[config.mk]
export PLATFORM = asap7
export DESIGN_NAME = cam_alloc
export DESIGN_NICKNAME = d
export VERILOG_FILES = /design/src/rtl/cam_pkg.sv /design/src/rtl/cam_alloc_pick.sv /design/src/rtl/cam_alloc.sv
export SDC_FILE = /design/constraint.sdc
export NUM_CORES = 1
export LEC_CHECK = 0
export ABC_AREA = 1
export BUFFER_PORTS_ARGS = -buffer_cell BUFx2_ASAP7_75t_R
export CAP_MARGIN = 20
export CORE_ASPECT_RATIO = 1.2
export CORE_MARGIN = 3
export CORE_UTILIZATION = 57
export CORNER = TC
export CTS_BUF_LIST = BUFx4_ASAP7_75t_R
export DETAILED_ROUTE_END_ITERATION = 16
export GPL_ROUTABILITY_DRIVEN = 0
export GPL_TIMING_DRIVEN = 0
export PLACE_DENSITY = 0.81
export SLEW_MARGIN = 15
export SYNTH_ARGS = -nofsm -noshare
export SYNTH_HDL_FRONTEND = slang
export SYNTH_SLANG_ARGS = --single-unit
[constraint.sdc]
# times in ps, capacitances in fF
create_clock -name clk -period 2050 [get_ports clk]
set_input_delay 205 -clock clk [delete_from_list [all_inputs] [get_ports clk]]
set_output_delay 205 -clock clk [all_outputs]
set_load 0.5 [all_outputs]
[src/rtl/cam_pkg.sv]
// Shared types for the CAM slot allocator.
// Response status codes and allocator FSM states.
package cam_pkg;

  typedef enum logic [1:0] {
    ST_NEW   = 2'b00,
    ST_HIT   = 2'b01,
    ST_FULL  = 2'b10,
    ST_EVICT = 2'b11
  } cam_status_e;

  typedef enum logic [1:0] {
    IDLE   = 2'b00,
    LOOKUP = 2'b01,
    ALLOC  = 2'b10,
    RESP   = 2'b11
  } cam_state_e;

endpackage

[src/rtl/cam_alloc_pick.sv]
// First-free slot picker: lowest-index clear bit of used_i.
// Ports: used_i (occupancy), pos_o (onehot), idx_o, any_free_o.
module cam_alloc_pick #(
  parameter int CNT_N = 32,
  localparam int ADDR_W = $clog2(CNT_N)
) (
  input  logic [CNT_N-1:0]  used_i,
  output logic [CNT_N-1:0]  pos_o,
  output logic [ADDR_W-1:0] idx_o,
  output logic              any_free_o
);

  // Scan downwards so the lowest free index is the last to win.
  always_comb begin
    pos_o      = '0;
    idx_o      = '0;
    any_free_o = 1'b0;
    for (int i = CNT_N - 1; i >= 0; i--) begin
      if (!used_i[i]) begin
        pos_o      = '0;
        pos_o[i]   = 1'b1;
        idx_o      = ADDR_W'(i);
        any_free_o = 1'b1;
      end
    end
  end

endmodule

[src/rtl/cam_alloc.sv]
// CAM slot allocator: lookup key, hit/allocate/full response.
// Ports: clk, nreset (sync, active-low); req_* insert handshake;
// rsp_* response handshake; free_* release; cam_rd_*/cam_match_i/
// cam_addr_i lookup; cam_alloc_* CAM write; full_o, used_cnt_o.
// Macro CAM_ALLOC_EVICT_EN: round-robin eviction when full.
module cam_alloc
  import cam_pkg::*;
#(
  parameter int CNT_N = 32,
  parameter int KEY_W = 8,
  localparam int ADDR_W = $clog2(CNT_N)
) (
  input  logic              clk,
  input  logic              nreset,
  input  logic              req_valid_i,
  output logic              req_ready_o,
  input  logic [KEY_W-1:0]  req_key_i,
  output logic              rsp_valid_o,
  input  logic              rsp_ready_i,
  output logic [1:0]        rsp_status_o,
  output logic [ADDR_W-1:0] rsp_addr_o,
  input  logic              free_i,
  input  logic [ADDR_W-1:0] free_addr_i,
  output logic              cam_rd_o,
  output logic [KEY_W-1:0]  cam_rd_key_o,
  input  logic              cam_match_i,
  input  logic [ADDR_W-1:0] cam_addr_i,
  output logic              cam_alloc_o,
  output logic [CNT_N-1:0]  cam_alloc_pos_o,
  output logic [KEY_W-1:0]  cam_alloc_key_o,
  output logic              full_o,
  output logic [ADDR_W:0]   used_cnt_o
);

  cam_state_e        state_q, state_d;
  cam_status_e       status_q, status_d;
  logic [ADDR_W-1:0] addr_q, addr_d;
  logic [CNT_N-1:0]  pos_q, pos_d;
  logic [KEY_W-1:0]  key_q, key_d;
  logic [CNT_N-1:0]  used_q, used_d;
`ifdef CAM_ALLOC_EVICT_EN
  logic [ADDR_W-1:0] victim_q, victim_d;
`endif

  logic [CNT_N-1:0]  pick_pos;
  logic [ADDR_W-1:0] pick_idx;
  logic              pick_any;
  logic              hit;

  cam_alloc_pick #(
    .CNT_N (CNT_N)
  ) u_pick (
    .used_i     (used_q),
    .pos_o      (pick_pos),
    .idx_o      (pick_idx),
    .any_free_o (pick_any)
  );

  // A CAM line whose slot is unused, or freed this very cycle,
  // is stale and must not count as a hit.
  assign hit = cam_match_i
             & used_q[cam_addr_i]
             & ~(free_i & (free_addr_i == cam_addr_i));

  always_comb begin
    state_d  = state_q;
    status_d = status_q;
    addr_d   = addr_q;
    pos_d    = pos_q;
    key_d    = key_q;
`ifdef CAM_ALLOC_EVICT_EN
    victim_d = victim_q;
`endif
    unique case (state_q)
      IDLE: begin
        if (req_valid_i) begin
          key_d   = req_key_i;
          state_d = LOOKUP;
        end
      end
      LOOKUP: begin
        if (hit) begin
          status_d = ST_HIT;
          addr_d   = cam_addr_i;
          state_d  = RESP;
        end else if (pick_any) begin
          status_d = ST_NEW;
          addr_d   = pick_idx;
          pos_d    = pick_pos;
          state_d  = ALLOC;
        end else begin
`ifdef CAM_ALLOC_EVICT_EN
          status_d        = ST_EVICT;
          addr_d          = victim_q;
          pos_d           = '0;
          pos_d[victim_q] = 1'b1;
          state_d         = ALLOC;
`else
          status_d = ST_FULL;
          addr_d   = '0;
          state_d  = RESP;
`endif
        end
      end
      ALLOC: begin
        state_d = RESP;
`ifdef CAM_ALLOC_EVICT_EN
        if (status_q == ST_EVICT) begin
          if (victim_q == ADDR_W'(CNT_N - 1))
            victim_d = '0;
          else
            victim_d = victim_q + 1'b1;
        end
`endif
      end
      RESP: begin
        if (rsp_ready_i) state_d = IDLE;
      end
      default: state_d = IDLE;
    endcase
  end

  // Set after clear: a same-cycle free of the target loses.
  always_comb begin
    used_d = used_q;
    if (free_i) used_d[free_addr_i] = 1'b0;
    if (state_q == ALLOC) used_d = used_d | pos_q;
  end

  always_ff @(posedge clk) begin
    if (!nreset) begin
      state_q  <= IDLE;
      status_q <= ST_NEW;
      addr_q   <= '0;
      pos_q    <= '0;
      key_q    <= '0;
      used_q   <= '0;
`ifdef CAM_ALLOC_EVICT_EN
      victim_q <= '0;
`endif
    end else begin
      state_q  <= state_d;
      status_q <= status_d;
      addr_q   <= addr_d;
      pos_q    <= pos_d;
      key_q    <= key_d;
      used_q   <= used_d;
`ifdef CAM_ALLOC_EVICT_EN
      victim_q <= victim_d;
`endif
    end
  end

  always_comb begin
    used_cnt_o = '0;
    for (int i = 0; i < CNT_N; i++)
      used_cnt_o = used_cnt_o + (ADDR_W + 1)'(used_q[i]);
  end

  assign full_o          = &used_q;
  assign req_ready_o     = (state_q == IDLE);
  assign cam_rd_o        = (state_q == LOOKUP);
  assign cam_rd_key_o    = key_q;
  assign cam_alloc_o     = (state_q == ALLOC);
  assign cam_alloc_pos_o = cam_alloc_o ? pos_q : '0;
  assign cam_alloc_key_o = key_q;
  assign rsp_valid_o     = (state_q == RESP);
  assign rsp_status_o    = status_q;
  assign rsp_addr_o      = addr_q;

endmodule

==> run metrics, run 1 <==
synth warn=1; DRC Markers=0; ranking of synthesized cells by area=DFFHQNx1 28%, AOI21x1 11%, AO21x1 7.9%, INVx1 6.5%, AND3x1 6.0%; HP Class=reg2reg; routed wire length=2.29 mm; Slew Limit Fails=0; Die W=17.1 um; XOR/XNOR share of the synthesized area=0.0172; HPWL Detailed=1.96 mm; Post-DRT Antenna Nets=0; fin cells=929; core footprint=143 sq um; RSZ-0062 raised after global routing=no; compound-cell area share of the yosys netlist=0.286; final critical-path required period=1044 ps; critical-path maximum fanout=5; CP endpoint kind=output port; share of cells above drive strength 1=0.293; largest family of logic cells by synthesized area=compound AO/OA/AOI/OAI gates; RR Startpoint=used_q[4]$_SDFF_PN0_; most frequent cells in the layout=127 x BUFx2, 126 x INVx1, 81 x DFFHQNx1; post-synth top area share=0.281; Worst EP arrival=839 ps; first-pass GRT wire length=3.45 mm; FF+latch count, synth=81; Post-CTS Resized=0; CTS clock-pin slew for the worst setup and hold paths=29 ps; register area share after synthesis=0.281; CTS Sinks=81; max_slew headroom=0.635; Critical Path RT=1845 ps; CP most frequent cell=FAx1; Finish-stage setup viols=0; vias in the first global route=6423; Worst Tran Pin Value=117 ps; Tcrit/Tclk final=0.509; post-synthesis simple-gate area fraction=0.235; max_cap viols=0; postcts setup bufs=0; Post-CTS Hold Buffers=0; Synth Flop Type=DFFHQNx1; Slowest Stage Delay on Critical Path=76 ps; Slowest-stage cell, CP=DFFHQNx1; CP Launch Point=used_q[0]$_SDFF_PN0_; Die Ht=19.3 um; Post-Syn Nets=780; clk buf depth=2; synthesized area per cell=0.115 sq um; Yosys cell types=33; DR vias/cell=7.35; starting density of the core=0.589; routed length on M4=393 um; number of buffers created by CTS=9; DR WL/cell=2.47 um; final hold violations=0; via count=6827; clock skew=5.72 ps; Worst Setup Path Type=reg2out; Critical Path Source Type=flip-flop; die area=330 sq um; initial DRC count=134; crit-path cells=INVx1 > FAx1 > INVx1 > FAx1 > FAx1 > INVx1 > FAx1 > INVx1 > FAx1 > INVx1 > FAx1 > AND2x2 > FAx1 > MAJx2 > AO21x1 > XNOR2x2 > BUFx2; antenna diode count=0; Area growth syn-to-layout=12.5%; Lkg Pwr=0.0887 uW; most common cell after layout, fill and taps aside=BUFx2; H-tree Lvls=3; M2 wire length=661 um; synthesized instance count=732; Mapped Area=84.2 sq um; Power Density=1020 nW/um^2; asr flop ratio synth=0; DRT Pass-1 Iters=4; GRT overflow=0; clock root cell=BUFx4; post-synth top area cell=DFFHQNx1; fin nets=876; Cells after DPL=913; Fmax=0.958 GHz; port bufs=85; Fill cells=790; maximum number of pins on one net before global-route repair=15; M3 WL=1.17 mm; status=finished clean; setup TNS=0 ps; overall routing resource usage=0.0825; TritonCTS clock tree=done; # rows=48; Ports=90; adder-cell share of the synthesized area=0.0598; hold_sp=rsp_status_o[0]$_SDFFE_PN0P_; Clk Latency, worst-skew pair=66 ps; VDD IR max=0.000428 V
## cell families after synthesis
group	Yosys count
xor+xnor	9
fa+ha+maj	25
compound gates	228
buf+inv	184
simple gates	205
flops	81
## path summary, 6_finish.rpt
| kind | endpoint | cells past startpoint | slack [ps] |
|---|---|---|---|
| worst max-delay path | used_cnt_o[4] | 17 | 1006 |
| worst max register to register | pos_q[30]$_SDFFE_PN0P_ | 10 | 1673 |
| worst min register to register | rsp_status_o[0]$_SDFFE_PN0P_ | 1 | 58 |
| worst min-delay path | rsp_status_o[0]$_SDFFE_PN0P_ | 1 | 58 |
## per-layer routing
layer / GRT usage / up-vias / part of all wire
M1: - / 2590 / -
M4: 0.0459 / 69 / 0.17
M2: 0.156 / 3632 / 0.29
M6: 0 / 0 / 0
M3: 0.179 / 532 / 0.51
M5: 0.0165 / 4 / 0.027
M7: 0 / - / 0
## where the power goes
group	internal (uW)	leakage, uW	total (uW)	switching (uW)
Clock	9.49	0.00171	27.0	17.5
Sequential	48.2	0.0178	48.7	0.484
Combinational	7.94	0.0692	20.9	12.9
Total	65.6	0.0887	96.6	30.9
## sequential cells by signal, indices dropped and copies added, names as in the netlist
register / count
rsp_addr_o: 5
state_q: 2
pos_q: 32
rsp_status_o: 2
used_q: 32
cam_alloc_key_o: 8
## cell type report
class                   count  area [sq um]  share of cell area
flip-flops and latches     81          23.6               0.250
repair buffers             85          6.20              0.0655
inverters                 130          5.76              0.0609
clock buffers               9         0.919             0.00971
multi-input cells         467          50.3               0.532
plain buffers              54          4.46              0.0471
clock inverters             7         0.569             0.00601
well taps                  96          2.80              0.0296
## cells in the mapped netlist, types with 7 or more instances
master / number
OR4x1: 31
NOR2x1: 36
AND2x2: 15
AND3x1: 58
BUFx2: 42
FAx1: 24
INVx1: 126
OA21x2: 43
NAND3x1: 12
AND5x1: 8
NAND2x1: 28
DFFHQNx1: 81
OR3x1: 7
OAI21x1: 14
AOI21x1: 76
AO21x1: 76
OA211x2: 13
## critical path, delay by kind of cell, from the launching register on
family          cells  cell delay, ps
xor+xnor            1              35
compound gates      1              20
fa+ha+maj           8             465
buf+inv             6             140
flops               1              76
simple gates        1              35
## metrics by stage
step	hold WS (ps)	power (uW)	instance area (sq um)	util	setup WS, ps
final	58.2	96.6	94.6	0.663	1006
after global routing	62.1	99.0	94.6	0.663	962
after CTS	59.1	96.6	94.6	0.663	1002
after detailed placement	59.2	71.5	93.2	0.652	1077
after global placement	59.5	71.1	93.2	0.652	1083
after floorplan	56.6	66.1	84.2	-	1161
(Power assumes the default switching activity.)
==> run 2, diff against run 1 <==
CORE_UTILIZATION = 54   (was 57)
PLACE_DENSITY = 0.8   (was 0.81)
clock period = 952 ps   (was 2050 ps; I/O delays follow)
==> run 2 against run 1 <==
  * Combinational power increased by 110%
  * Flip-flop and latch count unchanged
  * Design area about the same
  * Core utilization decreased by 3.2 points
  * First-iteration DRC count decreased by 12%
  * Global-route usage decreased by 0.36 points
  * Sequential power increased by 120%
  * Via count increased by 1.1%
  * Clock skew decreased by 0.74 ps
  * Power increased by 110%
==> run metrics, run 2 (synthesized netlist as in run 1, its figures left out) <==
GRT overflow=0; Critical Path RT=857 ps; max_slew headroom=0.630; Power Density=2150 nW/um^2; die area=342 sq um; Psw=62.4 uW; core footprint=150 sq um; final hold violations=0; Tcrit/Tclk final=0.951; Die W=17.4 um; Finish-stage setup viols=0; CTS Sinks=81; first-pass GRT wire length=3.43 mm; final critical-path required period=906 ps; Area growth syn-to-layout=12.5%; hold_sp=rsp_status_o[0]$_SDFFE_PN0P_; DRT Pass-1 Iters=4; # rows=49; Die Ht=19.7 um; Cells after DPL=915; DR WL/cell=2.44 um; DR vias/cell=7.42; critical-path maximum fanout=6; Worst R2R Setup Slack=579 ps; setup TNS=0 ps; CTS clock-pin slew for the worst setup and hold paths=24 ps; routed wire length=2.27 mm; DRC Markers=0; Gate power share=0.219; fin nets=877; R2R Path End=pos_q[23]$_SDFFE_PN0P_; clock group share of total power=0.266; Post-DRT Antenna Nets=0; via count=6904; max_cap viols=0; port bufs=85; antenna diode count=0; vias in the first global route=6339; TritonCTS clock tree=done; fin cells=930; Clk Latency, worst-skew pair=64 ps; internal power=141 uW; clock skew=4.98 ps; CP endpoint kind=output port; HP Class=reg2reg; Fill cells=829; sw frac=0.306; most frequent cells in the layout=127 x BUFx2, 125 x INVx1, 78 x DFFHQNx1; hold endpoint=rsp_status_o[0]$_SDFFE_PN0P_; Post-CTS Hold Buffers=0; Worst Setup Path Type=reg2out; starting density of the core=0.561; RSZ-0062 raised after global routing=no; most common cell after layout, fill and taps aside=BUFx2; Reg2Reg Depth=10; Worst Tran Pin Value=118 ps; VDD IR max=0.000774 V; hold path depth=1; overall routing resource usage=0.0789; RR Startpoint=used_q[4]$_SDFF_PN0_; status=finished clean; Fmax=1.10 GHz; Lkg Pwr=0.0889 uW; maximum number of pins on one net before global-route repair=13; clk buf depth=2; clock root cell=BUFx4; H-tree Lvls=3; Ports=90; initial DRC count=118; number of buffers created by CTS=9; share of cells above drive strength 1=0.297; Critical Path Source Type=flip-flop; Worst EP arrival=810 ps; HPWL Detailed=1.95 mm; Flop pwr share=0.515; Slew Limit Fails=0
run 2: changes by cell type in the layout (fill, tap and decap cells not counted):
cell and delta:
DFFHQNx1 -3, DFFHQNx2 +3, INVx2 +2, INVx3 -2
INVx5 -2, BUFx3 +1, BUFx4 +1, INVx1 -1
run 2: what timing repair did:
action	in CTS	in global routing
setup endpoints to repair	0	4
setup buffers	0	1
resized for setup	0	4
run 2: how the worst max path moves through the flow:
stage | from | endpoint
finish | used_q[13]$_SDFF_PN0_ | used_cnt_o[4]
floorplan | used_q[0]$_SDFF_PN0_ | used_cnt_o[4]
CTS | used_q[0]$_SDFF_PN0_ | used_cnt_o[4]
global route | used_q[7]$_SDFF_PN0_ | used_cnt_o[4]
detailed placement | used_q[0]$_SDFF_PN0_ | used_cnt_o[4]
global placement | used_q[0]$_SDFF_PN0_ | used_cnt_o[4]
run 2: stage by stage:
stage | power (uW) | instance area, sq um | hold slack (ps) | util | setup WS, ps
after floorplan | 142 | 84.2 | 56.6 | - | 172
after global placement | 153 | 93.2 | 59.3 | 0.621 | 94.5
after detailed placement | 154 | 93.2 | 60.1 | 0.621 | 82.4
after CTS | 203 | 94.5 | 59.4 | 0.630 | 9.56
after global routing | 208 | 94.7 | 58.6 | 0.631 | 0.708
final | 204 | 94.7 | 59.7 | 0.631 | 46.5
run 2: routing by layer:
| metal | vias to the layer above | share of wire | global-route usage | wire length (um) |
|---|---|---|---|---|
| M7 | - | 0.00088 | 0.000828 | 2 |
| M2 | 3692 | 0.30 | 0.152 | 678 |
| M3 | 542 | 0.50 | 0.168 | 1140 |
| M5 | 2 | 0.036 | 0.0182 | 81 |
| M1 | 2588 | - | - | - |
| M6 | 2 | 0 | 0 | 0 |
| M4 | 78 | 0.16 | 0.0422 | 373 |
run 2: power groups by stage:
stage                     logic, uW  registers, uW  clock network, uW
after floorplan                33.2            109                  0
after global placement         43.8            109                  0
after detailed placement       44.4            109                  0
after CTS                      44.6            105               53.7
after global routing           46.6            105               56.9
final                          44.7            105               54.2
run 2: cell type report:
type | instances | area [sq um] | area share
multi-input combinational | 467 | 50.3 | 0.532
sequential | 81 | 23.7 | 0.250
timing repair buffer | 86 | 6.28 | 0.0664
inverter | 130 | 5.77 | 0.0610
buffer | 54 | 4.46 | 0.0471
tap | 98 | 2.86 | 0.0302
clock buffer | 10 | 1.02 | 0.0108
clock inverter | 4 | 0.277 | 0.00293
run 2: critical path, stage by stage (launching register included):
cell,delay [ps]
DFFHQNx2,75
INVx1,27
FAx1,74
FAx1,70
INVx1,23
FAx1,54
INVx1,19
FAx1,57
INVx1,23
FAx1,54
INVx1,19
FAx1,61
AND2x2,34
FAx1,40
MAJx2,41
AO21x1,21
XNOR2x2,35
BUFx2,19
==> run 3, diff against run 2 <==
CELL_PAD_IN_SITES_DETAIL_PLACEMENT = 1   (was default)
CELL_PAD_IN_SITES_GLOBAL_PLACEMENT = 1   (was default)
CORE_UTILIZATION = 42   (was 54)
PLACE_DENSITY = default   (was 0.8)
PLACE_DENSITY_LB_ADDON = 0.1   (was default)
==> run 3 against run 2 <==
  * Largest cell class unchanged
  * First-iteration DRC count up 1.7%
  * Largest power group unchanged
  * Combinational power up 2%
  * Cell count up 2.7%
  * Maximum frequency up 0.25%
  * Via count down 0.71%
  * Critical path depth unchanged
  * Core utilization down 14 points
  * Power up 2.8%
  * Non-clock buffer count up 9
==> run metrics, run 3 (synthesized netlist as in run 1, its figures left out) <==
H-tree Lvls=3; HP Class=in2reg; antenna diode count=0; most frequent cells in the layout=127 x BUFx2, 125 x INVx1, 77 x DFFHQNx1; Min Hold Slack=56.1 ps; fin nets=886; Post-DRT Antenna Nets=0; die area=407 sq um; hold path depth=3; clk buf depth=2; hold endpoint=state_q[1]$_SDFFE_PN0P_; Post-CTS Hold Buffers=0; max_cap viols=0; most common cell after layout, fill and taps aside=BUFx2; hold_sp=rsp_ready_i; routed wire length=2.58 mm; critical-path maximum fanout=5; via count=6855; CP Launch Point=used_q[13]$_SDFF_PN0_; Worst EP arrival=808 ps; Reg2Reg Depth=9; vias in the first global route=6632; TritonCTS clock tree=done; share of cells above drive strength 1=0.307; Tcrit/Tclk final=0.949; port bufs=85; setup TNS=0 ps; maximum number of pins on one net before global-route repair=15; number of buffers created by CTS=9; R2R Path End=pos_q[21]$_SDFFE_PN0P_; status=finished clean; Finish-stage setup viols=0; Core Util, Final=0.494; final hold violations=0; core footprint=194 sq um; Area growth syn-to-layout=14.2%; Fill cells=1429; CTS Sinks=81; Die W=18.9 um; Slew Limit Fails=0; Critical Path Source Type=flip-flop; DR vias/cell=7.18; CP endpoint kind=output port; HPWL Detailed=2.20 mm; Clk Latency, worst-skew pair=66 ps; final critical-path required period=903 ps; VDD IR max=0.000830 V; RR Startpoint=used_q[8]$_SDFF_PN0_; starting density of the core=0.433; DRC Markers=0; DR WL/cell=2.70 um; max_slew headroom=0.638; Ports=90; Critical Path RT=857 ps; Lkg Pwr=0.0911 uW; Worst R2R Setup Slack=571 ps; CTS clock-pin slew for the worst setup and hold paths=28 ps; Fmax=1.11 GHz; post-route setup slack=48.7 ps; RSZ-0062 raised after global routing=no; Die Ht=21.5 um; # rows=56; DRT Pass-1 Iters=4; pre-CTS setup slack=78.2 ps; clock skew=5.50 ps; first-pass GRT wire length=3.86 mm; Power Density=2180 nW/um^2; overall routing resource usage=0.0750; Worst Tran Pin Value=116 ps; GRT overflow=0; initial DRC count=120; Worst Setup Path Type=reg2out; clock root cell=BUFx4
==> run 3: final cells by class <==
type                       instances  area [sq um]  area share
multi-input combinational        467          50.3       0.524
tap                              112          3.27      0.0340
clock inverter                     7         0.583     0.00607
timing repair buffer              95          7.07      0.0736
clock buffer                       9         0.919     0.00956
buffer                            54          4.46      0.0464
inverter                         130          5.77      0.0601
sequential                        81          23.7       0.246
==> run 3: routing by layer <==
layer	track usage	up-vias	routed length (um)
M7	0	-	0
M6	0	0	0
M5	0.0127	0	57
M4	0.0379	52	323
M3	0.160	365	1280
M2	0.151	3829	925
M1	-	2609	-
==> run 3: critical path, stage by stage (launching register included) <==
cell      delay, ps
DFFHQNx2         72
INVx1            26
FAx1             72
FAx1             69
INVx1            24
FAx1             53
INVx1            19
FAx1             61
INVx1            22
FAx1             52
INVx1            21
FAx1             65
AND2x2           33
FAx1             39
MAJx2            40
AO21x1           20
XNOR2x2          35
BUFx2            19
==> run 3: how the worst max path moves through the flow <==
stage / cells past startpoint / to / slack [ps]
global placement: 17 / used_cnt_o[4] / 85
detailed placement: 17 / used_cnt_o[4] / 78
global route: 17 / used_cnt_o[4] / 2
floorplan: 16 / used_cnt_o[4] / 172
finish: 17 / used_cnt_o[4] / 49
CTS: 17 / used_cnt_o[4] / 3
==> run 3: per-stage QoR <==
stage	power (uW)	std cells	cell area, sq um
finish	209	955	96.1
global route	216	955	96.1
CTS	210	945	95.1
detailed placement	155	929	93.6
global placement	154	929	93.6
floorplan	142	732	84.2
==> run 3: what timing repair did <==
action                                  CTS  global route
endpoints found under the setup margin    0             4
resized for setup                         0             5
setup buffers                             0            10
endpoints found under the hold margin     0             0
==> run 3: power breakdown <==
| part | total (uW) | switching (uW) | internal, uW |
|---|---|---|---|
| logic | 45.5 | 28.2 | 17.2 |
| clock network | 59.2 | 38.7 | 20.5 |
| registers | 105 | 1.04 | 104 |
| total | 209 | 67.9 | 141 |
